### src/rtl/ps2_host_tx_if.sv
// Request/response bundle between a command source and the PS/2 host transmitter.
// The source drives a byte and a request; the transmitter answers with its
// handshake state and a one-cycle completion pulse carrying the error flag.
interface ps2_host_tx_if;
    logic [7:0] tx_data;
    logic       tx_valid;
    logic       tx_ready;
    logic       busy;
    logic       done;
    logic       err;

    modport master (
        output tx_data,
        output tx_valid,
        input  tx_ready,
        input  busy,
        input  done,
        input  err
    );

    modport slave (
        input  tx_data,
        input  tx_valid,
        output tx_ready,
        output busy,
        output done,
        output err
    );
endinterface

### src/rtl/ps2_host_tx.sv
// Host-to-device PS/2 transmitter.
// Sends one command byte per transaction over the open-drain ps2_clk/ps2_data
// lines: inhibit the clock, request to send, shift the frame on device clock
// falls, check the device ACK, then wait for both lines to go idle.
// The *_oe outputs pull their line low when 1; the top level makes the tri-states.
module ps2_host_tx #(
    parameter int INHIBIT_CYCLES = 6000,
    parameter int TIMEOUT_CYCLES = 1000000
) (
    input  logic         clock,
    input  logic         reset,
    ps2_host_tx_if.slave bus,
    input  logic         ps2_clk_in,
    input  logic         ps2_data_in,
    output logic         ps2_clk_oe,
    output logic         ps2_data_oe
);

    localparam int               INH_W    = (INHIBIT_CYCLES > 1) ? $clog2(INHIBIT_CYCLES) : 1;
    localparam logic [INH_W-1:0] INH_LAST = INH_W'(INHIBIT_CYCLES - 1);
    localparam logic [19:0]      TO_LAST  = 20'(TIMEOUT_CYCLES - 1);

    typedef enum logic [2:0] {
        ST_IDLE,
        ST_INHIBIT,
        ST_REQ,
        ST_SEND,
        ST_ACK,
        ST_WAIT_IDLE,
        ST_DONE
    } state_t;

    state_t           state;
    logic             clk_meta;
    logic             clk_sync;
    logic             clk_hist;
    logic             data_meta;
    logic             data_sync;
    logic             clk_fall;
    logic [9:0]       frame;
    logic [3:0]       fall_cnt;
    logic [INH_W-1:0] inh_cnt;
    logic [19:0]      to_cnt;
    logic             nack;
    logic             tx_ready_q;
    logic             done_q;
    logic             err_q;
    logic             timeout_hit;

    assign bus.tx_ready = tx_ready_q;
    assign bus.busy     = ~tx_ready_q;
    assign bus.done     = done_q;
    assign bus.err      = err_q;

    // A device clock fall: the previous synchronized level was high, the current one is low.
    assign clk_fall    = clk_hist & ~clk_sync;
    assign timeout_hit = (to_cnt == TO_LAST);

    // Bring the asynchronous line levels into the clock domain; idle lines read high.
    always_ff @(posedge clock) begin
        if (reset) begin
            clk_meta  <= 1'b1;
            clk_sync  <= 1'b1;
            clk_hist  <= 1'b1;
            data_meta <= 1'b1;
            data_sync <= 1'b1;
        end else begin
            clk_meta  <= ps2_clk_in;
            clk_sync  <= clk_meta;
            clk_hist  <= clk_sync;
            data_meta <= ps2_data_in;
            data_sync <= data_meta;
        end
    end

    // Transaction sequencer; every output is registered here so nothing leaks combinationally.
    always_ff @(posedge clock) begin
        if (reset) begin
            state       <= ST_IDLE;
            tx_ready_q  <= 1'b1;
            done_q      <= 1'b0;
            err_q       <= 1'b0;
            ps2_clk_oe  <= 1'b0;
            ps2_data_oe <= 1'b0;
            frame       <= '0;
            fall_cnt    <= '0;
            inh_cnt     <= '0;
            to_cnt      <= '0;
            nack        <= 1'b0;
        end else begin
            case (state)
                ST_IDLE: begin
                    if (bus.tx_valid && tx_ready_q) begin
                        frame       <= {1'b1, ~^bus.tx_data, bus.tx_data};
                        fall_cnt    <= '0;
                        inh_cnt     <= '0;
                        to_cnt      <= '0;
                        nack        <= 1'b0;
                        tx_ready_q  <= 1'b0;
                        ps2_clk_oe  <= 1'b1;
                        ps2_data_oe <= 1'b0;
                        state       <= ST_INHIBIT;
                    end
                end

                ST_INHIBIT: begin
                    if (inh_cnt == INH_LAST) begin
                        ps2_data_oe <= 1'b1;
                        state       <= ST_REQ;
                    end else begin
                        inh_cnt <= inh_cnt + 1'b1;
                    end
                end

                ST_REQ: begin
                    ps2_clk_oe <= 1'b0;
                    to_cnt     <= '0;
                    state      <= ST_SEND;
                end

                ST_SEND: begin
                    if (timeout_hit) begin
                        ps2_clk_oe  <= 1'b0;
                        ps2_data_oe <= 1'b0;
                        done_q      <= 1'b1;
                        err_q       <= 1'b1;
                        state       <= ST_DONE;
                    end else begin
                        to_cnt <= to_cnt + 1'b1;
                        if (clk_fall) begin
                            ps2_data_oe <= ~frame[fall_cnt];
                            fall_cnt    <= fall_cnt + 1'b1;
                            if (fall_cnt == 4'd9) begin
                                state <= ST_ACK;
                            end
                        end
                    end
                end

                ST_ACK: begin
                    if (timeout_hit) begin
                        ps2_clk_oe  <= 1'b0;
                        ps2_data_oe <= 1'b0;
                        done_q      <= 1'b1;
                        err_q       <= 1'b1;
                        state       <= ST_DONE;
                    end else begin
                        to_cnt <= to_cnt + 1'b1;
                        if (clk_fall) begin
                            nack  <= data_sync;
                            state <= ST_WAIT_IDLE;
                        end
                    end
                end

                ST_WAIT_IDLE: begin
                    if (timeout_hit) begin
                        ps2_clk_oe  <= 1'b0;
                        ps2_data_oe <= 1'b0;
                        done_q      <= 1'b1;
                        err_q       <= 1'b1;
                        state       <= ST_DONE;
                    end else begin
                        to_cnt <= to_cnt + 1'b1;
                        if (clk_sync && data_sync) begin
                            done_q <= 1'b1;
                            err_q  <= nack;
                            state  <= ST_DONE;
                        end
                    end
                end

                ST_DONE: begin
                    done_q     <= 1'b0;
                    err_q      <= 1'b0;
                    tx_ready_q <= 1'b1;
                    state      <= ST_IDLE;
                end

                default: begin
                    ps2_clk_oe  <= 1'b0;
                    ps2_data_oe <= 1'b0;
                    done_q      <= 1'b0;
                    err_q       <= 1'b0;
                    tx_ready_q  <= 1'b1;
                    state       <= ST_IDLE;
                end
            endcase
        end
    end

endmodule

### src/flat_wrapper.sv
// flat-port wrapper written by rule: the top's interface ports become plain ports
module ps2_host_tx_flat 
#(
    parameter int INHIBIT_CYCLES = 6000,
    parameter int TIMEOUT_CYCLES = 1000000
)
  (clock, reset, ps2_clk_in, ps2_data_in, ps2_clk_oe, ps2_data_oe, bus_tx_data, bus_tx_valid, bus_tx_ready, bus_busy, bus_done, bus_err);
  ps2_host_tx_if bus_i ();
  input  logic clock;
  input  logic reset;
  input  logic ps2_clk_in;
  input  logic ps2_data_in;
  output logic ps2_clk_oe;
  output logic ps2_data_oe;
  input wire logic [$bits(bus_i.tx_data)-1:0] bus_tx_data;
  input wire logic [$bits(bus_i.tx_valid)-1:0] bus_tx_valid;
  output wire logic [$bits(bus_i.tx_ready)-1:0] bus_tx_ready;
  output wire logic [$bits(bus_i.busy)-1:0] bus_busy;
  output wire logic [$bits(bus_i.done)-1:0] bus_done;
  output wire logic [$bits(bus_i.err)-1:0] bus_err;
  assign bus_i.tx_data = bus_tx_data;
  assign bus_i.tx_valid = bus_tx_valid;
  assign bus_tx_ready = bus_i.tx_ready;
  assign bus_busy = bus_i.busy;
  assign bus_done = bus_i.done;
  assign bus_err = bus_i.err;
  ps2_host_tx #(.INHIBIT_CYCLES(INHIBIT_CYCLES), .TIMEOUT_CYCLES(TIMEOUT_CYCLES)) u_core (.clock(clock), .reset(reset), .bus(bus_i), .ps2_clk_in(ps2_clk_in), .ps2_data_in(ps2_data_in), .ps2_clk_oe(ps2_clk_oe), .ps2_data_oe(ps2_data_oe));
endmodule
### config.mk
export PLATFORM = asap7
export DESIGN_NAME = ps2_host_tx_flat
export DESIGN_NICKNAME = d
export VERILOG_FILES = /design/src/rtl/ps2_host_tx_if.sv /design/src/rtl/ps2_host_tx.sv /design/src/flat_wrapper.sv
export SDC_FILE = /design/constraint.sdc
export NUM_CORES = 1
export LEC_CHECK = 0
export BUFFER_PORTS_ARGS = -buffer_cell BUFx2_ASAP7_75t_R
export CAP_MARGIN = 25
export CELL_PAD_IN_SITES_DETAIL_PLACEMENT = 1
export CELL_PAD_IN_SITES_GLOBAL_PLACEMENT = 2
export CORE_UTILIZATION = 38
export CORNER = BC
export CTS_BUF_LIST = BUFx4_ASAP7_75t_R BUFx8_ASAP7_75t_R
export CTS_CLUSTER_SIZE = 25
export DETAILED_ROUTE_END_ITERATION = 16
export GPL_TIMING_DRIVEN = 0
export PLACE_DENSITY = 0.86
export SYNTH_ARGS = -nofsm -noshare
export SYNTH_HDL_FRONTEND = slang
export SYNTH_SLANG_ARGS = --single-unit
### constraint.sdc
# times in ps, capacitances in fF
create_clock -name clock -period 230 [get_ports clock]
set_input_delay 46 -clock clock [delete_from_list [all_inputs] [get_ports clock]]
set_output_delay 46 -clock clock [all_outputs]
set_load 5 [all_outputs]
### asap7_excerpts/config.mk
# Excerpt of asap7/config.mk
# A value set with ?= is a default, which the design's own settings replace.
export DONT_USE_CELLS          = *x1p*_ASAP7* *xp*_ASAP7*
export DONT_USE_CELLS          += SDF* ICG*
export MIN_ROUTING_LAYER       ?= M2
export MIN_CLK_ROUTING_LAYER   ?= M4
export MAX_ROUTING_LAYER       ?= M7
### asap7_excerpts/tech.lef
# Excerpt of asap7/lef/asap7_tech_1x_201209.lef
LAYER M2
  TYPE ROUTING ;
  DIRECTION HORIZONTAL ;
  WIDTH 0.018 ;
  PITCH 0.045 0.036 ;
END M2
LAYER M3
  TYPE ROUTING ;
  DIRECTION VERTICAL ;
  PITCH 0.036 ;
  WIDTH 0.018 ;
END M3
LAYER M4
  TYPE ROUTING ;
  DIRECTION HORIZONTAL ;
  PITCH 0.048 ;
  WIDTH 0.024 ;
END M4
LAYER M5
  TYPE ROUTING ;
  DIRECTION VERTICAL ;
  PITCH 0.048 ;
  WIDTH 0.024 ;
END M5
LAYER M6
  TYPE ROUTING ;
  DIRECTION HORIZONTAL ;
  PITCH 0.064 ;
  WIDTH 0.032 ;
END M6
LAYER M7
  TYPE ROUTING ;
  DIRECTION VERTICAL ;
  PITCH 0.064 ;
  WIDTH 0.032 ;
  TYPE ROUTING ;
  DIRECTION VERTICAL ;
END M7
# Excerpt of asap7/lef/asap7sc7p5t_28_R_1x_220121a.lef
SITE asap7sc7p5t
  CLASS CORE ;
  SIZE 0.054 BY 0.270 ;
END asap7sc7p5t
### asap7_excerpts/setRC.tcl
# Excerpt of asap7/setRC.tcl
# kohm/um and fF/um, for estimates until the routed wires are extracted.
set_layer_rc -layer M2 -resistance 4.62311E-02 -capacitance 1.84542E-01
set_layer_rc -layer M3 -resistance 3.63251E-02 -capacitance 1.53955E-01
set_layer_rc -layer M4 -resistance 2.03083E-02 -capacitance 1.89434E-01
set_layer_rc -layer M5 -resistance 1.93005E-02 -capacitance 1.71593E-01
set_layer_rc -layer M6 -resistance 1.18619E-02 -capacitance 1.76146E-01
set_layer_rc -layer M7 -resistance 1.25311E-02 -capacitance 1.47030E-01
set_wire_rc -signal -resistance 3.23151E-02 -capacitance 1.73323E-01
set_wire_rc -clock -resistance 5.13971E-02 -capacitance 1.44549E-01
### asap7_excerpts/cells.lib
/* An excerpt, not the whole library; the values are those that the flow read. Cells: for some kinds
   of gate, the type with the most total area after synthesis (run 1). It also covers part of the
   worst setup path after synthesis (run 1). Some of that path's arcs have their delay table, in
   full. All files have the units and conditions of the first. Everything else is left out. */
/* asap7/lib/NLDM/asap7sc7p5t_AO_RVT_FF_nldm_211120.lib.gz */
library (asap7sc7p5t_AO_RVT_FF_nldm_211120) {
  delay_model : table_lookup;
  capacitive_load_unit (1,ff);
  leakage_power_unit : "1pW";
  time_unit : "1ps";
  voltage_unit : "1V";
  nom_temperature : 0;
  nom_voltage : 0.77;
  operating_conditions (PVT_0P77V_0C) {
    process : 1;
    temperature : 0;
    voltage : 0.77;
  }
  lu_table_template (delay_template_7x7_x1) {
    variable_1 : input_net_transition;
    variable_2 : total_output_net_capacitance;
  }
  cell (AO21x1_ASAP7_75t_R) {
    area : 0.08748;
    pin (Y) {
      direction : output;
      function : "(A1 * A2) + (B)";
      max_capacitance : 46.08;
      timing () {
        related_pin : "A2";
        timing_sense : positive_unate;
        timing_type : combinational;
        cell_fall (delay_template_7x7_x1) {
          index_1 ("5, 10, 20, 40, 80, 160, 320");
          index_2 ("0.72, 1.44, 2.88, 5.76, 11.52, 23.04, 46.08");
          values ( \
            "13.5205, 15.6911, 19.4653, 26.3651, 39.7711, 66.3741, 119.53", \
            "14.8948, 17.0571, 20.8193, 27.7271, 41.1169, 67.7302, 120.902", \
            "17.4909, 19.6835, 23.4778, 30.3877, 43.7983, 70.4115, 123.585", \
            "21.1703, 23.4258, 27.2584, 34.3194, 47.8001, 74.4034, 127.569", \
            "26.5069, 28.8672, 32.8303, 39.9146, 53.4545, 80.2446, 133.423", \
            "34.1768, 36.7735, 40.9373, 48.097, 61.5962, 88.3598, 141.811", \
            "45.7735, 48.6897, 53.2838, 60.7222, 74.4077, 100.927, 154.238" \
          );
        }
      }
    }
    pin (A1) {
      direction : input;
      capacitance : 0.620008;
      rise_capacitance : 0.620008;
      fall_capacitance : 0.611597;
    }
    pin (A2) {
      direction : input;
      capacitance : 0.634173;
      rise_capacitance : 0.634173;
      fall_capacitance : 0.634001;
    }
    pin (B) {
      direction : input;
      capacitance : 0.634463;
      rise_capacitance : 0.626818;
      fall_capacitance : 0.634463;
    }
  }
  cell (AOI21x1_ASAP7_75t_R) {
    area : 0.11664;
    leakage_power () {
      value : 80.7926;
    }
    pin (Y) {
      direction : output;
      function : "(!A1 * !B) + (!A2 * !B)";
      max_capacitance : 23.04;
    }
    pin (A1) {
      direction : input;
      capacitance : 1.23979;
      rise_capacitance : 1.22328;
      fall_capacitance : 1.23979;
    }
    pin (A2) {
      direction : input;
      capacitance : 1.08977;
      rise_capacitance : 1.08884;
      fall_capacitance : 1.08977;
    }
    pin (B) {
      direction : input;
      capacitance : 1.24162;
      rise_capacitance : 1.24162;
      fall_capacitance : 1.23913;
    }
  }
}
/* asap7/lib/NLDM/asap7sc7p5t_OA_RVT_FF_nldm_211120.lib.gz */
library (asap7sc7p5t_OA_RVT_FF_nldm_211120) {
  lu_table_template (delay_template_7x7_x1) {
    variable_1 : input_net_transition;
    variable_2 : total_output_net_capacitance;
  }
  cell (OA211x2_ASAP7_75t_R) {
    area : 0.11664;
    leakage_power () {
      value : 109.87;
    }
    pin (Y) {
      direction : output;
      function : "(A1 * B * C) + (A2 * B * C)";
      max_capacitance : 92.16;
      timing () {
        related_pin : "A2";
        timing_sense : positive_unate;
        timing_type : combinational;
        cell_fall (delay_template_7x7_x1) {
          index_1 ("5, 10, 20, 40, 80, 160, 320");
          index_2 ("1.44, 2.88, 5.76, 11.52, 23.04, 46.08, 92.16");
          values ( \
            "22.2619, 25.0591, 29.6048, 37.3094, 51.3001, 78.3218, 131.979", \
            "23.5575, 26.3436, 30.8953, 38.6125, 52.609, 79.6357, 133.335", \
            "26.6167, 29.4031, 33.9049, 41.622, 55.6125, 82.6471, 136.315", \
            "32.2548, 35.0184, 39.5436, 47.3294, 61.2242, 88.2751, 141.917", \
            "40.6716, 43.6046, 48.3554, 56.2732, 70.4795, 97.5142, 151.143", \
            "52.8442, 56.0481, 61.1071, 69.2472, 83.2346, 110.642, 164.012", \
            "70.808, 74.3536, 79.8881, 88.4913, 102.952, 129.892, 183.625" \
          );
        }
      }
    }
    pin (A1) {
      direction : input;
      capacitance : 0.541166;
      rise_capacitance : 0.536639;
      fall_capacitance : 0.541166;
    }
    pin (A2) {
      direction : input;
      capacitance : 0.570419;
      rise_capacitance : 0.570067;
      fall_capacitance : 0.570419;
    }
    pin (B) {
      direction : input;
      capacitance : 0.437017;
      rise_capacitance : 0.437017;
      fall_capacitance : 0.430291;
    }
    pin (C) {
      direction : input;
      capacitance : 0.447261;
      rise_capacitance : 0.447261;
      fall_capacitance : 0.439142;
    }
  }
}
/* asap7/lib/NLDM/asap7sc7p5t_SIMPLE_RVT_FF_nldm_211120.lib.gz */
library (asap7sc7p5t_SIMPLE_RVT_FF_nldm_250407) {
  lu_table_template (delay_template_7x7) {
    variable_1 : input_net_transition;
    variable_2 : total_output_net_capacitance;
  }
  cell (NAND2x1_ASAP7_75t_R) {
    area : 0.08748;
    cell_leakage_power : 73.0228;
    leakage_power () {
      value : 73.0228;
    }
    pin (Y) {
      direction : output;
      function : "(!A) + (!B)";
      max_capacitance : 46.08;
    }
    pin (A) {
      direction : input;
      capacitance : 1.07898;
      rise_capacitance : 1.07898;
      fall_capacitance : 1.04531;
    }
    pin (B) {
      direction : input;
      capacitance : 1.08055;
      rise_capacitance : 1.07894;
      fall_capacitance : 1.08055;
    }
  }
  cell (OR3x1_ASAP7_75t_R) {
    area : 0.08748;
    cell_leakage_power : 72.8067;
    leakage_power () {
      value : 72.8067;
    }
    pin (Y) {
      direction : output;
      function : "(A) + (B) + (C)";
      max_capacitance : 46.08;
    }
    pin (A) {
      direction : input;
      capacitance : 0.653695;
      rise_capacitance : 0.653695;
      fall_capacitance : 0.652467;
    }
    pin (B) {
      direction : input;
      capacitance : 0.613187;
      rise_capacitance : 0.60146;
      fall_capacitance : 0.613187;
    }
    pin (C) {
      direction : input;
      capacitance : 0.646268;
      rise_capacitance : 0.633163;
      fall_capacitance : 0.646268;
    }
  }
  cell (OR4x2_ASAP7_75t_R) {
    area : 0.11664;
    pin (Y) {
      direction : output;
      function : "(A) + (B) + (C) + (D)";
      max_capacitance : 92.16;
      timing () {
        related_pin : "A";
        timing_sense : positive_unate;
        timing_type : combinational;
        cell_fall (delay_template_7x7) {
          index_1 ("5, 10, 20, 40, 80, 160, 320");
          index_2 ("1.44, 2.88, 5.76, 11.52, 23.04, 46.08, 92.16");
          values ( \
            "27.9119, 31.1941, 36.4404, 45.0127, 59.8455, 87.334, 141.021", \
            "28.9466, 32.2239, 37.4677, 46.0599, 60.8753, 88.3536, 142.063", \
            "31.5545, 34.8224, 40.0703, 48.6542, 63.4762, 90.974, 144.673", \
            "37.1811, 40.4556, 45.665, 54.2559, 69.1126, 96.5948, 150.291", \
            "45.9979, 49.3401, 54.6352, 63.3856, 78.4362, 106.023, 159.702", \
            "59.3138, 62.7514, 68.1628, 76.8966, 91.9542, 119.732, 173.719", \
            "79.8434, 83.5457, 89.3752, 98.5096, 113.679, 141.357, 195.274" \
          );
        }
      }
    }
    pin (A) {
      direction : input;
      capacitance : 0.656953;
      rise_capacitance : 0.656953;
      fall_capacitance : 0.655805;
    }
    pin (B) {
      direction : input;
      capacitance : 0.61397;
      rise_capacitance : 0.602273;
      fall_capacitance : 0.61397;
    }
    pin (C) {
      direction : input;
      capacitance : 0.611683;
      rise_capacitance : 0.599487;
      fall_capacitance : 0.611683;
    }
    pin (D) {
      direction : input;
      capacitance : 0.629715;
      rise_capacitance : 0.616013;
      fall_capacitance : 0.629715;
    }
  }
}
/* asap7/lib/NLDM/asap7sc7p5t_SEQ_RVT_FF_nldm_220123.lib */
library (asap7sc7p5t_SEQ_RVT_FF_nldm_220123) {
  cell (DFFHQNx1_ASAP7_75t_R) {
    area : 0.2916;
    leakage_power () {
      value : 150.698;
    }
    pin (QN) {
      direction : output;
      function : "IQN";
      max_capacitance : 46.08;
    }
    pin (CLK) {
      direction : input;
      capacitance : 0.52201;
      rise_capacitance : 0.517449;
      fall_capacitance : 0.52201;
    }
    pin (D) {
      direction : input;
      capacitance : 0.62135;
      rise_capacitance : 0.62135;
      fall_capacitance : 0.619256;
    }
    ff (IQN,IQNN) {
      clocked_on : "CLK";
      next_state : "!D";
    }
  }
}
* Yosys cells after proc, flatten, opt, wreduce, memory -nomap -nowiden
Cells that the tools add are included.
** Storage, ports and cells
- Flip-flop bits (word level) :: 61
** Cells by class
- Muxes and demuxes :: 41
- $lt $le $gt $ge :: 1
- Bitwise operators :: 8
- Equality and inequality tests :: 24
- Add/subtract/negate cells :: 3
- Reductions and logical operators :: 25
** Operators by type and width (number)
- 20-bit one-hot mux with 3 select lines :: 1
- 20-bit two-way mux :: 2
- 3-bit two-way mux :: 9
- 13-bit two-way mux :: 2
- 13-bit one-hot mux with 2 select lines :: 1
- 20-bit by 1-bit adder with 20-bit output, second input constant :: 1
- 20-bit equality test, second input constant :: 1
- 3-bit one-hot mux with 6 select lines :: 1
- 1-bit two-way mux :: 14
- 2-bit by 1-bit inequality test with 1-bit output, second input constant :: 7
- 13-bit by 1-bit adder with 13-bit output, second input constant :: 1
- 13-bit equality test, second input constant :: 1
- 4-bit two-way mux :: 3
- 3-bit by 1-bit inequality test with 1-bit output, second input constant :: 4
- 3-bit AND reduction :: 4
- 3-bit equality test, second input constant :: 3
- 1-bit one-hot mux with 3 select lines :: 3
- 2-bit inequality test, second input constant :: 4
- 4-bit one-hot mux with 2 select lines :: 1
- 4-bit AND reduction :: 2
- 2-bit OR reduction :: 4
- 8-bit XNOR reduction :: 1
- 1-bit NOT :: 7
- 3-bit by 2-bit equality test with 1-bit output, second input constant :: 2
- 17 further kinds :: 23

* Depth between registers and ports, before layout
Gate-level depths: netlist (run 1).
- Depth after elaboration :: 6
- Gate-level depth with buffers :: 9

* Worst setup path before layout (run 1)
No wires, ideal clock.
- Path kind :: register -> register
- From :: reg u_core.to_cnt[0]
- To :: reg u_core.to_cnt[17]
- Buffers on the path :: 0
- Stages on the path, launching flop included :: 7
- Data arrival time :: 231.7 ps
- Setup time :: 10.1 ps
- Path slack :: -11.8 ps
- Cells stage by stage :: DFFHQNx1 > OR4x2 > OR5x1 > OR3x1 > OR4x1 > AO21x1 > OA211x2
** On the way
- Cells in the longest elaborated chain, start to end :: 3
- Elaborated cells between the ends (all ways) :: 6
** Ends and longest elaborated chain
- from (decl) :: line ps2_host_tx.sv:43 : logic [19:0] to_cnt;
- from (signal assigned) :: line ps2_host_tx.sv:129 : to_cnt <= to_cnt + 1'b1;
- from (signal assigned) :: line ps2_host_tx.sv:148 : to_cnt <= to_cnt + 1'b1;
- from (signal assigned) :: line ps2_host_tx.sv:164 : to_cnt <= to_cnt + 1'b1;
- 20-bit by 1-bit adder with 20-bit output / 20-bit equality test (equally long branches)
- 20-bit two-way mux / 2-bit inequality test (equally long branches)
- 20-bit one-hot mux with 3 select lines / 3-bit AND reduction (equally long branches)
Parallel ways exist; a longest one is shown, timed or not. The select of a mux whose other input is x is not followed.
A chain may end at the register's enable or synchronous reset.

* Worst setup path in the final report (run 1)
- From :: reg u_core.state[2]
- To :: reg u_core.to_cnt[18]
** On the way
- Cells in the longest elaborated chain, start to end :: 4
- Elaborated cells between the ends (all ways) :: 11
** Ends and longest elaborated chain
- from (decl) :: line ps2_host_tx.sv:33 : state_t state;
- from (signal assigned) :: line ps2_host_tx.sv:79 : state <= ST_IDLE;
- from (signal assigned) :: line ps2_host_tx.sv:102 : state <= ST_INHIBIT;
- from (signal assigned) :: line ps2_host_tx.sv:109 : state <= ST_REQ;
- 3-bit by 2-bit equality test with 1-bit output / 3-bit equality test (equally long branches) :: line ps2_host_tx.sv:91 : case (state)
- 3-bit OR reduction (no source line)
- 2-bit inequality test (no source line) / 3-bit nonzero test (equally long branches)
- 3-bit AND reduction (no source line)
Parallel ways exist; a longest one is shown, timed or not.

* Cells and area after synthesis (run 1), for the excerpt's cell types
** Cells by type
- DFFHQNx1 :: number 61, area 17.788 µm²
- OA211x2 :: number 26, area 3.033 µm²
- NAND2x1 :: number 34, area 2.974 µm²
- OR3x1 :: number 34, area 2.974 µm²
- AOI21x1 :: number 22, area 2.566 µm²
- AO21x1 :: number 20, area 1.750 µm²
- OR4x2 :: number 1, area 0.117 µm²
- types not in the excerpt (25) :: number 201, area 18.444 µm²
- all cells :: number 399, area 49.645 µm²

* Worst setup path after synthesis (run 1), arc by arc
No wires, ideal clock.
** Launch
- Path kind :: register -> register
- Clock arrival at the launching flip-flop :: 0.0 ps
** Arc by arc
- DFFHQNx1 :: pins CLK->QN, edge in and out rise->fall, input transition 0.0 ps, load 4.75 fF, cell delay 45.8 ps, arrival at the output 45.8 ps
- OR4x2 :: pins A->Y, edge in and out fall->fall, input transition 33.5 ps, load 4.94 fF, cell delay 42.4 ps, arrival at the output 88.2 ps
- OR5x1 :: pins E->Y, edge in and out fall->fall, input transition 21.4 ps, load 3.88 fF, cell delay 45.2 ps, arrival at the output 133.4 ps
- OR3x1 :: pins B->Y, edge in and out fall->fall, input transition 27.6 ps, load 1.89 fF, cell delay 27.8 ps, arrival at the output 161.2 ps
- OR4x1 :: pins D->Y, edge in and out fall->fall, input transition 14.6 ps, load 2.32 fF, cell delay 32.7 ps, arrival at the output 193.9 ps
- AO21x1 :: pins A2->Y, edge in and out fall->fall, input transition 18.4 ps, load 0.57 fF, cell delay 16.6 ps, arrival at the output 210.5 ps
- OA211x2 :: pins A2->Y, edge in and out fall->fall, input transition 7.2 ps, load 0.62 fF, cell delay 21.2 ps, arrival at the output 231.7 ps
** End of the path
- Data arrival time :: 231.7 ps
- Required time :: 219.9 ps
- Path slack :: -11.8 ps

==> results of run 1 <==
==> worst max path at each step <==
| stage | end | slack, ps | depth (start not counted) |
|---|---|---|---|
| final | u_core.to_cnt[18] | 5 | 9 |
| after global routing | u_core.state[1] | -1 | 8 |
| after CTS | u_core.to_cnt[18] | 0.4 | 9 |
| after detailed placement | u_core.to_cnt[17] | -19 | 6 |
| after global placement | u_core.state[1] | -17 | 8 |
| after floorplan | u_core.to_cnt[17] | -6 | 6 |
==> layout make-up <==
type	instances	area [µm²]	area share, %
clock inverters	1	0.0583	0.103
plain buffers	20	1.57	2.77
flip-flops and latches	61	17.9	31.4
clock buffers	14	1.65	2.90
multi-input cells	277	28.7	50.5
inverters	41	1.84	3.23
repair buffers	34	2.73	4.79
well taps	84	2.45	4.31
==> what timing repair did <==
item                       4_1_cts  5_1_grt
cloned                           0        0
hold buffers                     0        0
setup endpoints to repair       27       19
pin swaps                        3        3
hold endpoints to repair         0        0
gates resized for setup          7        8
setup buffers                    9        8
==> cell families after synthesis <==
logic type | count (synthesis) | synth area share (%)
AOI/OAI and AO/OA | 107 | 24.1
xor gates and xnor gates | 10 | 3.26
buffers and inverters | 61 | 6.61
DFF | 61 | 35.8
and+or+nand+nor | 160 | 30.2
==> per-stage QoR <==
stage / std cells / power, mW
after floorplan: 399 / 1.10
after detailed placement: 500 / 1.20
after global routing: 532 / 1.59
final: 532 / 1.54
after CTS: 524 / 1.53
after global placement: 500 / 1.20
==> state kept, by name (all words and copies together) (netlist names) <==
register / flops
u_core.ps2_data_oe: 1
u_core.clk_hist: 1
u_core.data_meta: 1
u_core.ps2_clk_oe: 1
u_core.clk_sync: 1
u_core.state: 3
u_core.inh_cnt: 13
u_core.fall_cnt: 4
u_core.bus.done: 1
u_core.to_cnt: 20
u_core.frame: 10
u_core.clk_meta: 1
u_core.bus.err: 1
u_core.nack: 1
u_core.bus.tx_ready: 1
u_core.data_sync: 1
==> power by group through the flow <==
stage	Combinational, mW	Clock [mW]	Sequential [mW]
2_1_floorplan	0.559	0	0.546
3_3_place_gp	0.648	0	0.548
3_5_place_dp	0.650	0	0.548
4_1_cts	0.682	0.317	0.530
5_1_grt	0.727	0.330	0.532
6_report	0.694	0.315	0.529
==> cells in the mapped netlist <==
cell type	instances	area (µm²)
AND2x2	16	1.40
AND3x1	12	1.05
AND4x1	7	0.714
AND5x1	3	0.350
AO211x2	1	0.233
AO21x1	20	1.75
AO22x1	1	0.131
AO32x1	3	0.350
AOI211x1	1	0.175
AOI21x1	22	2.57
AOI22x1	1	0.146
BUFx2	18	1.31
BUFx3	2	0.175
DFFHQNx1	61	17.8
INVx1	41	1.79
NAND2x1	34	2.97
NAND3x1	4	0.642
NOR2x1	14	1.22
NOR3x1	2	0.321
OA211x2	26	3.03
OA21x2	13	1.33
OA22x2	1	0.146
OAI21x1	17	1.98
OAI22x1	1	0.146
OR2x2	16	1.40
OR3x1	34	2.97
OR4x1	12	1.22
OR4x2	1	0.117
OR5x1	5	0.583
XNOR2x1	1	0.175
XNOR2x2	8	1.28
XOR2x2	1	0.160
==> worst max-delay path: cells and delay by family, from the launching register on <==
| kind | cells | cell delay (ps) |
|---|---|---|
| buf+inv | 4 | 75 |
| compound gates | 3 | 65 |
| simple gates | 2 | 41 |
| flops | 1 | 37 |
==> layout by cell type, fill, tap and decap left out, types with 8 or more instances in the layout <==
cell type   n
AOI21x1    22
DFFHQNx1   55
OA211x2    26
OAI21x1    17
OR2x2      16
AND3x1     11
AND2x2     16
INVx1      38
NAND2x1    34
BUFx4      11
OR3x1      33
OR4x1      12
BUFx2      31
OA21x2     13
AO21x1     20
NOR2x1     14
BUFx3      22
XNOR2x2     8
==> routing by layer <==
layer | part of all wire (%) | vias up | wire (µm) | global-route usage [%]
M7 | 0 | - | 0 | 0
M3 | 50 | 96 | 510 | 14.9
M6 | 0 | 0 | 0 | 0
M5 | 2.6 | 0 | 26 | 2.60
M2 | 42 | 1975 | 429 | 15.8
M1 | - | 1487 | - | -
M4 | 4.5 | 22 | 45 | 2.04
==> flow_metrics.env, run 1 <==
export IMPL_min_period_ps=225
export IMPL_initial_utilization_pct=38.4
export IMPL_synth_fp_nets=412
export IMPL_maxCapViolCount=0
export IMPL_place_gp_congestion=0.547
export IMPL_worst_pin_slew_ps=55.4
export IMPL_grt_pass1_wl_um=1670
export IMPL_yosysSeqAreaShare_pct=35.8
export IMPL_period_share_pct=97.9
export IMPL_fp_row_count=42
export IMPL_r2r_start="u_core.state[2]"
export IMPL_cts_tree="done"
export IMPL_min_path_cells=2
export IMPL_numClockSinks=61
export IMPL_swShare_pct=36.3
export IMPL_cp_cell_sequence="BUFx3 -> INVx2 -> OR2x2 -> BUFx3 -> AO32x1 -> BUFx4f -> AND2x2 -> AO21x1 -> AO22x1"
export IMPL_reg2regPathDepth=9
export IMPL_first_iter_violations=83
export IMPL_clock_latency_ps=46
export IMPL_vias=3580
export IMPL_clockBufferDepth=2
export IMPL_p_int_mw=0.980
export IMPL_die_area_um2=180
export IMPL_grt_pass1_vias=3618
export IMPL_switching_power_mw=0.559
export IMPL_startpoint="u_core.state[2]"
export IMPL_slowest_delay_ps=37
export IMPL_finalHoldViolCount=0
export IMPL_final_nets=457
export IMPL_final_area_um2=56.9
export IMPL_gr_usage_all_layers_pct=7.27
export IMPL_r2r_setup_slack_ps=5
export IMPL_syn_area_per_cell_um2=0.124
export IMPL_pwr_share_comb_pct=45.1
export IMPL_fill_cells=838
export IMPL_holdCritStartpoint="ps2_clk_in"
export IMPL_setup_viol=0
export IMPL_clockRootBuffer="BUFx4"
export IMPL_drtPass1Iterations=3
export IMPL_holdPathEnd="u_core.clk_meta"
export IMPL_ir_drop_v=0.00672
export IMPL_r2r_end="u_core.to_cnt[18]"
export IMPL_clk_pin_slew_ps=15
export IMPL_numCtsBuffers=9
export IMPL_cp_end_kind="flop"
export IMPL_hold_slack_ps=13.3
export IMPL_place_area_um2=53.5
export IMPL_yosys_warnings=1
export IMPL_core_um2=129
export IMPL_layout_drive_gt1_share_pct=36.6
export IMPL_p_leak_nw=36.9
export IMPL_cp_slowest_cell="DFFHQNx1"
export IMPL_crit_fanout=10
export IMPL_hp_class="in -> reg"
export IMPL_synthesis_area_um2=49.6
export IMPL_die_w_um=13.4
export IMPL_drt_wirelength_per_cell_um=1.90
export IMPL_cpMostUsedCell="BUFx3"
export IMPL_drc=0
export IMPL_layout_setup_ws_ps=4.80
export IMPL_fmax_mhz=4440
export IMPL_utilization_pct=44.0
export IMPL_path_class="reg -> reg"
export IMPL_slew_headroom_pct=82.7
export IMPL_wl_um=1010
export IMPL_setup_tns_ps=0
export IMPL_required_ps=273
export IMPL_rsz0062_at_grt="yes"
export IMPL_ys_ff_latch=61
export IMPL_place_hpwl_um=749
export IMPL_synth_distinct_cells=32
export IMPL_startpoint_type="flop"
export IMPL_avgViaCountPerCell=6.73
export IMPL_grt_overflow_total=0
export IMPL_p_clk_share_pct=20.5
export IMPL_antenna_cells=0
export IMPL_status="completed"
export IMPL_grt_start_max_net_pins=11
export IMPL_seqPwrFrac_pct=34.4
export IMPL_drv_slew=0
export IMPL_antenna_left=0
export IMPL_pin_count=19
export IMPL_clock_skew_ps=2.74
export IMPL_portBuffers=17
export IMPL_pre_cts_slack_ps=-18.6
export IMPL_synthCells=399
export IMPL_h_tree_depth=3
export IMPL_pwr_density_cell_nw_per_um2=27000
export IMPL_area_growth_pct=14.6
export IMPL_crit_arrival_ps=268
export IMPL_die_h_um=13.4
Power figures use the tool's default switching activity.
==> inputs of run 2 (changes only) <==
--- a/config.mk
+++ b/config.mk
@@ -5,17 +5,19 @@
 export SDC_FILE = /design/constraint.sdc
 export NUM_CORES = 1
 export LEC_CHECK = 0
-export BUFFER_PORTS_ARGS = -buffer_cell BUFx2_ASAP7_75t_R
 export CAP_MARGIN = 25
 export CELL_PAD_IN_SITES_DETAIL_PLACEMENT = 1
 export CELL_PAD_IN_SITES_GLOBAL_PLACEMENT = 2
-export CORE_UTILIZATION = 38
+export CORE_UTILIZATION = 39
 export CORNER = BC
 export CTS_BUF_LIST = BUFx4_ASAP7_75t_R BUFx8_ASAP7_75t_R
 export CTS_CLUSTER_SIZE = 25
 export DETAILED_ROUTE_END_ITERATION = 16
+export DONT_BUFFER_PORTS = 1
 export GPL_TIMING_DRIVEN = 0
 export PLACE_DENSITY = 0.86
+export RECOVER_POWER = 25
+export SKIP_CTS_REPAIR_TIMING = 1
 export SYNTH_ARGS = -nofsm -noshare
 export SYNTH_HDL_FRONTEND = slang
 export SYNTH_SLANG_ARGS = --single-unit
==> run 2 against run 1 <==
Compared with the run above: the run now ends with negative setup slack unresolved; clock skew hardly changed; cell count is 3.6% lower; worst hold slack worse by 6.1 ps; count of clock-buffer cells in the layout is 2 lower; largest cell class unchanged; combinational power is 3% lower; register-to-register slack worse by 9 ps; largest power group unchanged; design area is 2.2% lower; total power is 2.4% lower; routed wire length is 0.79% lower; sequential power is 1% higher.
==> flow_metrics.env, run 2 (synthesis gave the netlist of run 1 again) <==
export IMPL_place_gp_congestion=0.539
export IMPL_fp_row_count=41
export IMPL_die_h_um=13.3
export IMPL_layout_drive_gt1_share_pct=34.3
export IMPL_finalHoldViolCount=0
export IMPL_cp_end_kind="flop"
export IMPL_vias=3553
export IMPL_p_leak_nw=35.9
export IMPL_min_period_ps=234
export IMPL_grt_pass1_vias=3380
export IMPL_clock_latency_ps=46
export IMPL_layout_setup_ws_ps=-4.32
export IMPL_core_um2=124
export IMPL_initial_utilization_pct=39.9
export IMPL_startpoint_type="flop"
export IMPL_setup_viol=2
export IMPL_wl_m2_um=428
export IMPL_clock_skew_ps=2.73
export IMPL_drc=0
export IMPL_m4_length_um=49
export IMPL_rsz0062_at_grt="yes"
export IMPL_place_hpwl_um=744
export IMPL_pwr_density_cell_nw_per_um2=27000
export IMPL_antenna_cells=0
export IMPL_worst_pin_slew_ps=65.9
export IMPL_wl_um=1000
export IMPL_portBuffers=0
export IMPL_slowest_delay_ps=45
export IMPL_place_area_um2=52.2
export IMPL_drt_wirelength_per_cell_um=1.96
export IMPL_top_layer_used="M5"
export IMPL_final_cell_mix="55 x DFFHQNx1, 38 x INVx1, 34 x NAND2x1, 33 x OR3x1, 26 x OA211x2"
export IMPL_gr_usage_all_layers_pct=7.11
export IMPL_crit_fanout=5
export IMPL_top_register="u_core.to_cnt"
export IMPL_grt_start_max_net_pins=11
export IMPL_pin_count=19
export IMPL_final_common_cell="DFFHQNx1"
export IMPL_grt_pass1_wl_um=1610
export IMPL_period_share_pct=102
export IMPL_cts_tree="done"
export IMPL_slew_headroom_pct=79.4
export IMPL_h_tree_depth=3
export IMPL_status="finished with violations"
export IMPL_final_nets=439
export IMPL_avgViaCountPerCell=6.93
export IMPL_p_total_mw=1.50
export IMPL_required_ps=275
export IMPL_drv_slew=0
export IMPL_violations="negative setup slack"
export IMPL_antenna_left=0
export IMPL_utilization_pct=44.7
export IMPL_cp_slowest_cell="DFFHQNx1"
export IMPL_hold_slack_ps=7.13
export IMPL_numClockSinks=61
export IMPL_crit_arrival_ps=279
export IMPL_clockRootBuffer="BUFx4"
export IMPL_largest_register_ffs=20
export IMPL_wl_m3_um=499
export IMPL_maxCapViolCount=0
export IMPL_die_w_um=13.3
export IMPL_final_area_um2=55.6
export IMPL_path_class="reg -> reg"
export IMPL_pre_cts_slack_ps=-19.3
export IMPL_area_growth_pct=12.1
export IMPL_fmax_mhz=4270
export IMPL_ir_drop_v=0.0113
export IMPL_grt_overflow_total=0
export IMPL_clockBufferDepth=2
export IMPL_first_iter_violations=79
export IMPL_clk_pin_slew_ps=16
export IMPL_drtPass1Iterations=4
export IMPL_hp_class="in -> reg"
export IMPL_numCtsBuffers=9
export IMPL_reg_top3="u_core.to_cnt: 20 flops, u_core.inh_cnt: 13 flops, u_core.frame: 10 flops"
export IMPL_die_area_um2=176
export IMPL_cp_cell_sequence="OR4x2 -> OR5x1 -> OR3x1 -> OR4x1 -> AO21x1 -> OA211x2"
## run 2: cell types whose count changed in the layout (fill, tap and decap cells not counted), sizes merged
cell / before / now
BUF: 68 / 48
INV: 42 / 45
## run 2: path summary, 6_finish.rpt
path | end | cells after the start | startpoint | slack (ps)
worst max-delay path | u_core.to_cnt[17] | 6 | u_core.to_cnt[1] | -4
worst min-delay path | u_core.frame[4] | 1 | bus_tx_data[4] | 7
worst max register to register | u_core.to_cnt[17] | 6 | u_core.to_cnt[1] | -4
worst min register to register | u_core.data_sync | 1 | u_core.data_meta | 31
## run 2: where the power goes
group / total [mW] / internal, mW / switching [mW]
clock: 0.291 / 0.140 / 0.151
sequential: 0.535 / 0.491 / 0.0445
combinational: 0.675 / 0.310 / 0.365
## run 2: cell type report
class | instances | area, µm²
fillers | 836 | 68.7
plain buffers | 19 | 1.65
multi-input cells | 277 | 28.9
repair buffers | 17 | 1.44
clock inverters | 4 | 0.277
clock buffers | 12 | 1.30
well taps | 82 | 2.39
flip-flops and latches | 61 | 17.9
inverters | 41 | 1.85
## run 2: critical path: cells and delay by family (launching register included)
kind | cells | cell delay (ps)
simple gates | 4 | 148
flops | 1 | 45
compound gates | 2 | 39
## run 2: per-layer routing
layer	up-vias	track usage, %
M5	0	2.46
M3	101	14.3
M2	1975	16.0
M4	26	2.01
M7	-	0
M1	1451	-
M6	0	0
## run 2: per-stage QoR
step / setup TNS [ps] / std cells
3_5_place_dp: -358 / 481
4_1_cts: -249 / 497
5_1_grt: -25.1 / 513
3_3_place_gp: -324 / 481
2_1_floorplan: -13.5 / 399
6_report: -8.45 / 513
==> inputs of run 3 (changes only) <==
--- a/config.mk
+++ b/config.mk
@@ -15,8 +15,8 @@
 export DETAILED_ROUTE_END_ITERATION = 16
 export DONT_BUFFER_PORTS = 1
 export GPL_TIMING_DRIVEN = 0
+export HOLD_SLACK_MARGIN = 10.0
 export PLACE_DENSITY = 0.86
-export RECOVER_POWER = 25
 export SKIP_CTS_REPAIR_TIMING = 1
 export SYNTH_ARGS = -nofsm -noshare
 export SYNTH_HDL_FRONTEND = slang
==> run 3 against run 2 <==
Compared with the run above: the run still ends with negative setup slack unresolved; register-to-register slack about the same; utilization grew 0.47 points; flip-flop and latch count unchanged; non-clock buffer count increased by 8; routed wire length grew 1.7%; via count hardly changed; count of clock-buffer cells in the layout stayed put; sequential share of layout area shrank 0.33 points; worst hold slack gained 11 ps; critical path type unchanged; clock skew increased by 0.095 ps; cell count is 1.6% higher; total power up 0.37%; critical endpoint is now u_core.to_cnt[15].
==> flow_metrics.env, run 3 (synthesis gave the netlist of run 1 again) <==
export IMPL_status="finished with violations"
export IMPL_violations="negative setup slack"
export IMPL_wl_um=1020
export IMPL_grt_pass1_wl_um=1610
export IMPL_pwr_density_cell_nw_per_um2=26800
export IMPL_initial_utilization_pct=39.9
export IMPL_place_gp_congestion=0.539
export IMPL_startpoint="u_core.to_cnt[2]"
export IMPL_wl_m2_um=432
export IMPL_p_leak_nw=36.3
export IMPL_clockRootBuffer="BUFx4"
export IMPL_portBuffers=0
export IMPL_cp_end_kind="flop"
export IMPL_clockBufferDepth=2
export IMPL_slew_headroom_pct=79.4
export IMPL_fill_cells=845
export IMPL_numClockSinks=61
export IMPL_register_area_um2=17.9
export IMPL_drv_slew=0
export IMPL_largest_register_ffs=20
export IMPL_fmax_mhz=4260
export IMPL_maxCapViolCount=0
export IMPL_clock_latency_ps=46
export IMPL_avgViaCountPerCell=6.82
export IMPL_layout_setup_ws_ps=-4.91
export IMPL_required_ps=269
export IMPL_m4_length_um=47
export IMPL_final_common_cell="DFFHQNx1"
export IMPL_setup_viol=2
export IMPL_layout_drive_gt1_share_pct=35.5
export IMPL_finalHoldViolCount=0
export IMPL_gr_usage_all_layers_pct=7.11
export IMPL_clock_skew_ps=2.82
export IMPL_die_area_um2=176
export IMPL_h_tree_depth=3
export IMPL_vias=3551
export IMPL_cts_tree="done"
export IMPL_final_area_um2=56.2
export IMPL_final_cell_mix="55 x DFFHQNx1, 38 x INVx1, 34 x NAND2x1, 33 x OR3x1, 26 x OA211x2"
export IMPL_fp_row_count=41
export IMPL_r2r_end="u_core.to_cnt[15]"
export IMPL_die_h_um=13.3
export IMPL_place_area_um2=52.2
export IMPL_worst_pin_slew_ps=66.0
export IMPL_numCtsBuffers=9
export IMPL_startpoint_type="flop"
export IMPL_grt_start_max_net_pins=11
export IMPL_top_layer_used="M5"
export IMPL_reg2regPathDepth=6
export IMPL_ir_drop_v=0.0114
export IMPL_r2r_start="u_core.to_cnt[2]"
export IMPL_drc=0
export IMPL_path_class="reg -> reg"
export IMPL_clk_pin_slew_ps=16
export IMPL_crit_arrival_ps=274
export IMPL_drt_wirelength_per_cell_um=1.96
export IMPL_grt_pass1_vias=3380
export IMPL_min_period_ps=235
export IMPL_period_share_pct=102
export IMPL_crit_fanout=5
export IMPL_die_w_um=13.3
export IMPL_rsz0062_at_grt="yes"
export IMPL_final_nets=447
export IMPL_antenna_cells=0
export IMPL_top_register="u_core.to_cnt"
export IMPL_area_growth_pct=13.2
export IMPL_antenna_left=0
export IMPL_reg_top3="u_core.to_cnt: 20 flops, u_core.inh_cnt: 13 flops, u_core.frame: 10 flops"
export IMPL_core_um2=124
export IMPL_drtPass1Iterations=4
export IMPL_wl_m3_um=515
export IMPL_r2r_setup_slack_ps=-5
export IMPL_finalNonFillerCells=521
export IMPL_place_hpwl_um=744
export IMPL_hp_class="in -> reg"
export IMPL_multi_input_comb_area_um2=28.9
export IMPL_first_iter_violations=64
export IMPL_grt_overflow_total=0
export IMPL_pin_count=19
export IMPL_dp_cells=481
export IMPL_endpoint="u_core.to_cnt[15]"
## run 3: worst max-delay path, stage by stage (launching register included)
cell,delay (ps)
DFFHQNx1,45
OR4x2,42
OR5x1,42
OR3x1,30
OR3x1,27
XOR2x2,26
AND2x2,14
## run 3: stage by stage
stage          setup slack (ps)  TNS, ps  power [mW]  hold WS, ps  utilization (%)
6_report                  -4.91    -9.79        1.51         18.2             45.2
3_3_place_gp              -17.2     -324        1.17         30.8             42.0
5_1_grt                   -10.4    -25.1        1.56         15.0             45.2
3_5_place_dp              -19.3     -358        1.18         30.7             42.0
4_1_cts                   -15.1     -249        1.46        -1.04             43.2
2_1_floorplan             -6.01    -13.5        1.10         30.4                -
## run 3: worst min path at each step
stage	startpoint	to	slack, ps	cells past startpoint
5_1_grt	bus_tx_data[2]	u_core.frame[2]	15	2
6_report	bus_tx_data[4]	u_core.frame[4]	18	2
4_1_cts	ps2_clk_in	u_core.clk_meta	-1	1
3_3_place_gp	u_core.data_meta	u_core.data_sync	31	1
3_5_place_dp	u_core.data_meta	u_core.data_sync	31	1
2_1_floorplan	u_core.clk_meta	u_core.clk_sync	30	1
## run 3: where the power goes
part	leakage [nW]	internal (mW)	switching [mW]
sequential	10.1	0.491	0.0446
clock	1.17	0.140	0.152
combinational	25.1	0.313	0.367
## run 3: cell type report
class,instances,share of cell area [%]
sequential,61,31.8
clock buffer,12,2.31
timing repair buffer,25,3.60
inverter,41,3.29
buffer,19,2.93
multi-input combinational,277,51.3
clock inverter,4,0.493
tap,82,4.25
## run 3: metal layers
layer | global-route usage, % | vias up
M1 | - | 1467
M2 | 16.0 | 1967
M3 | 14.3 | 94
M4 | 2.01 | 23
M5 | 2.46 | 0
M6 | 0 | 0
M7 | 0 | -
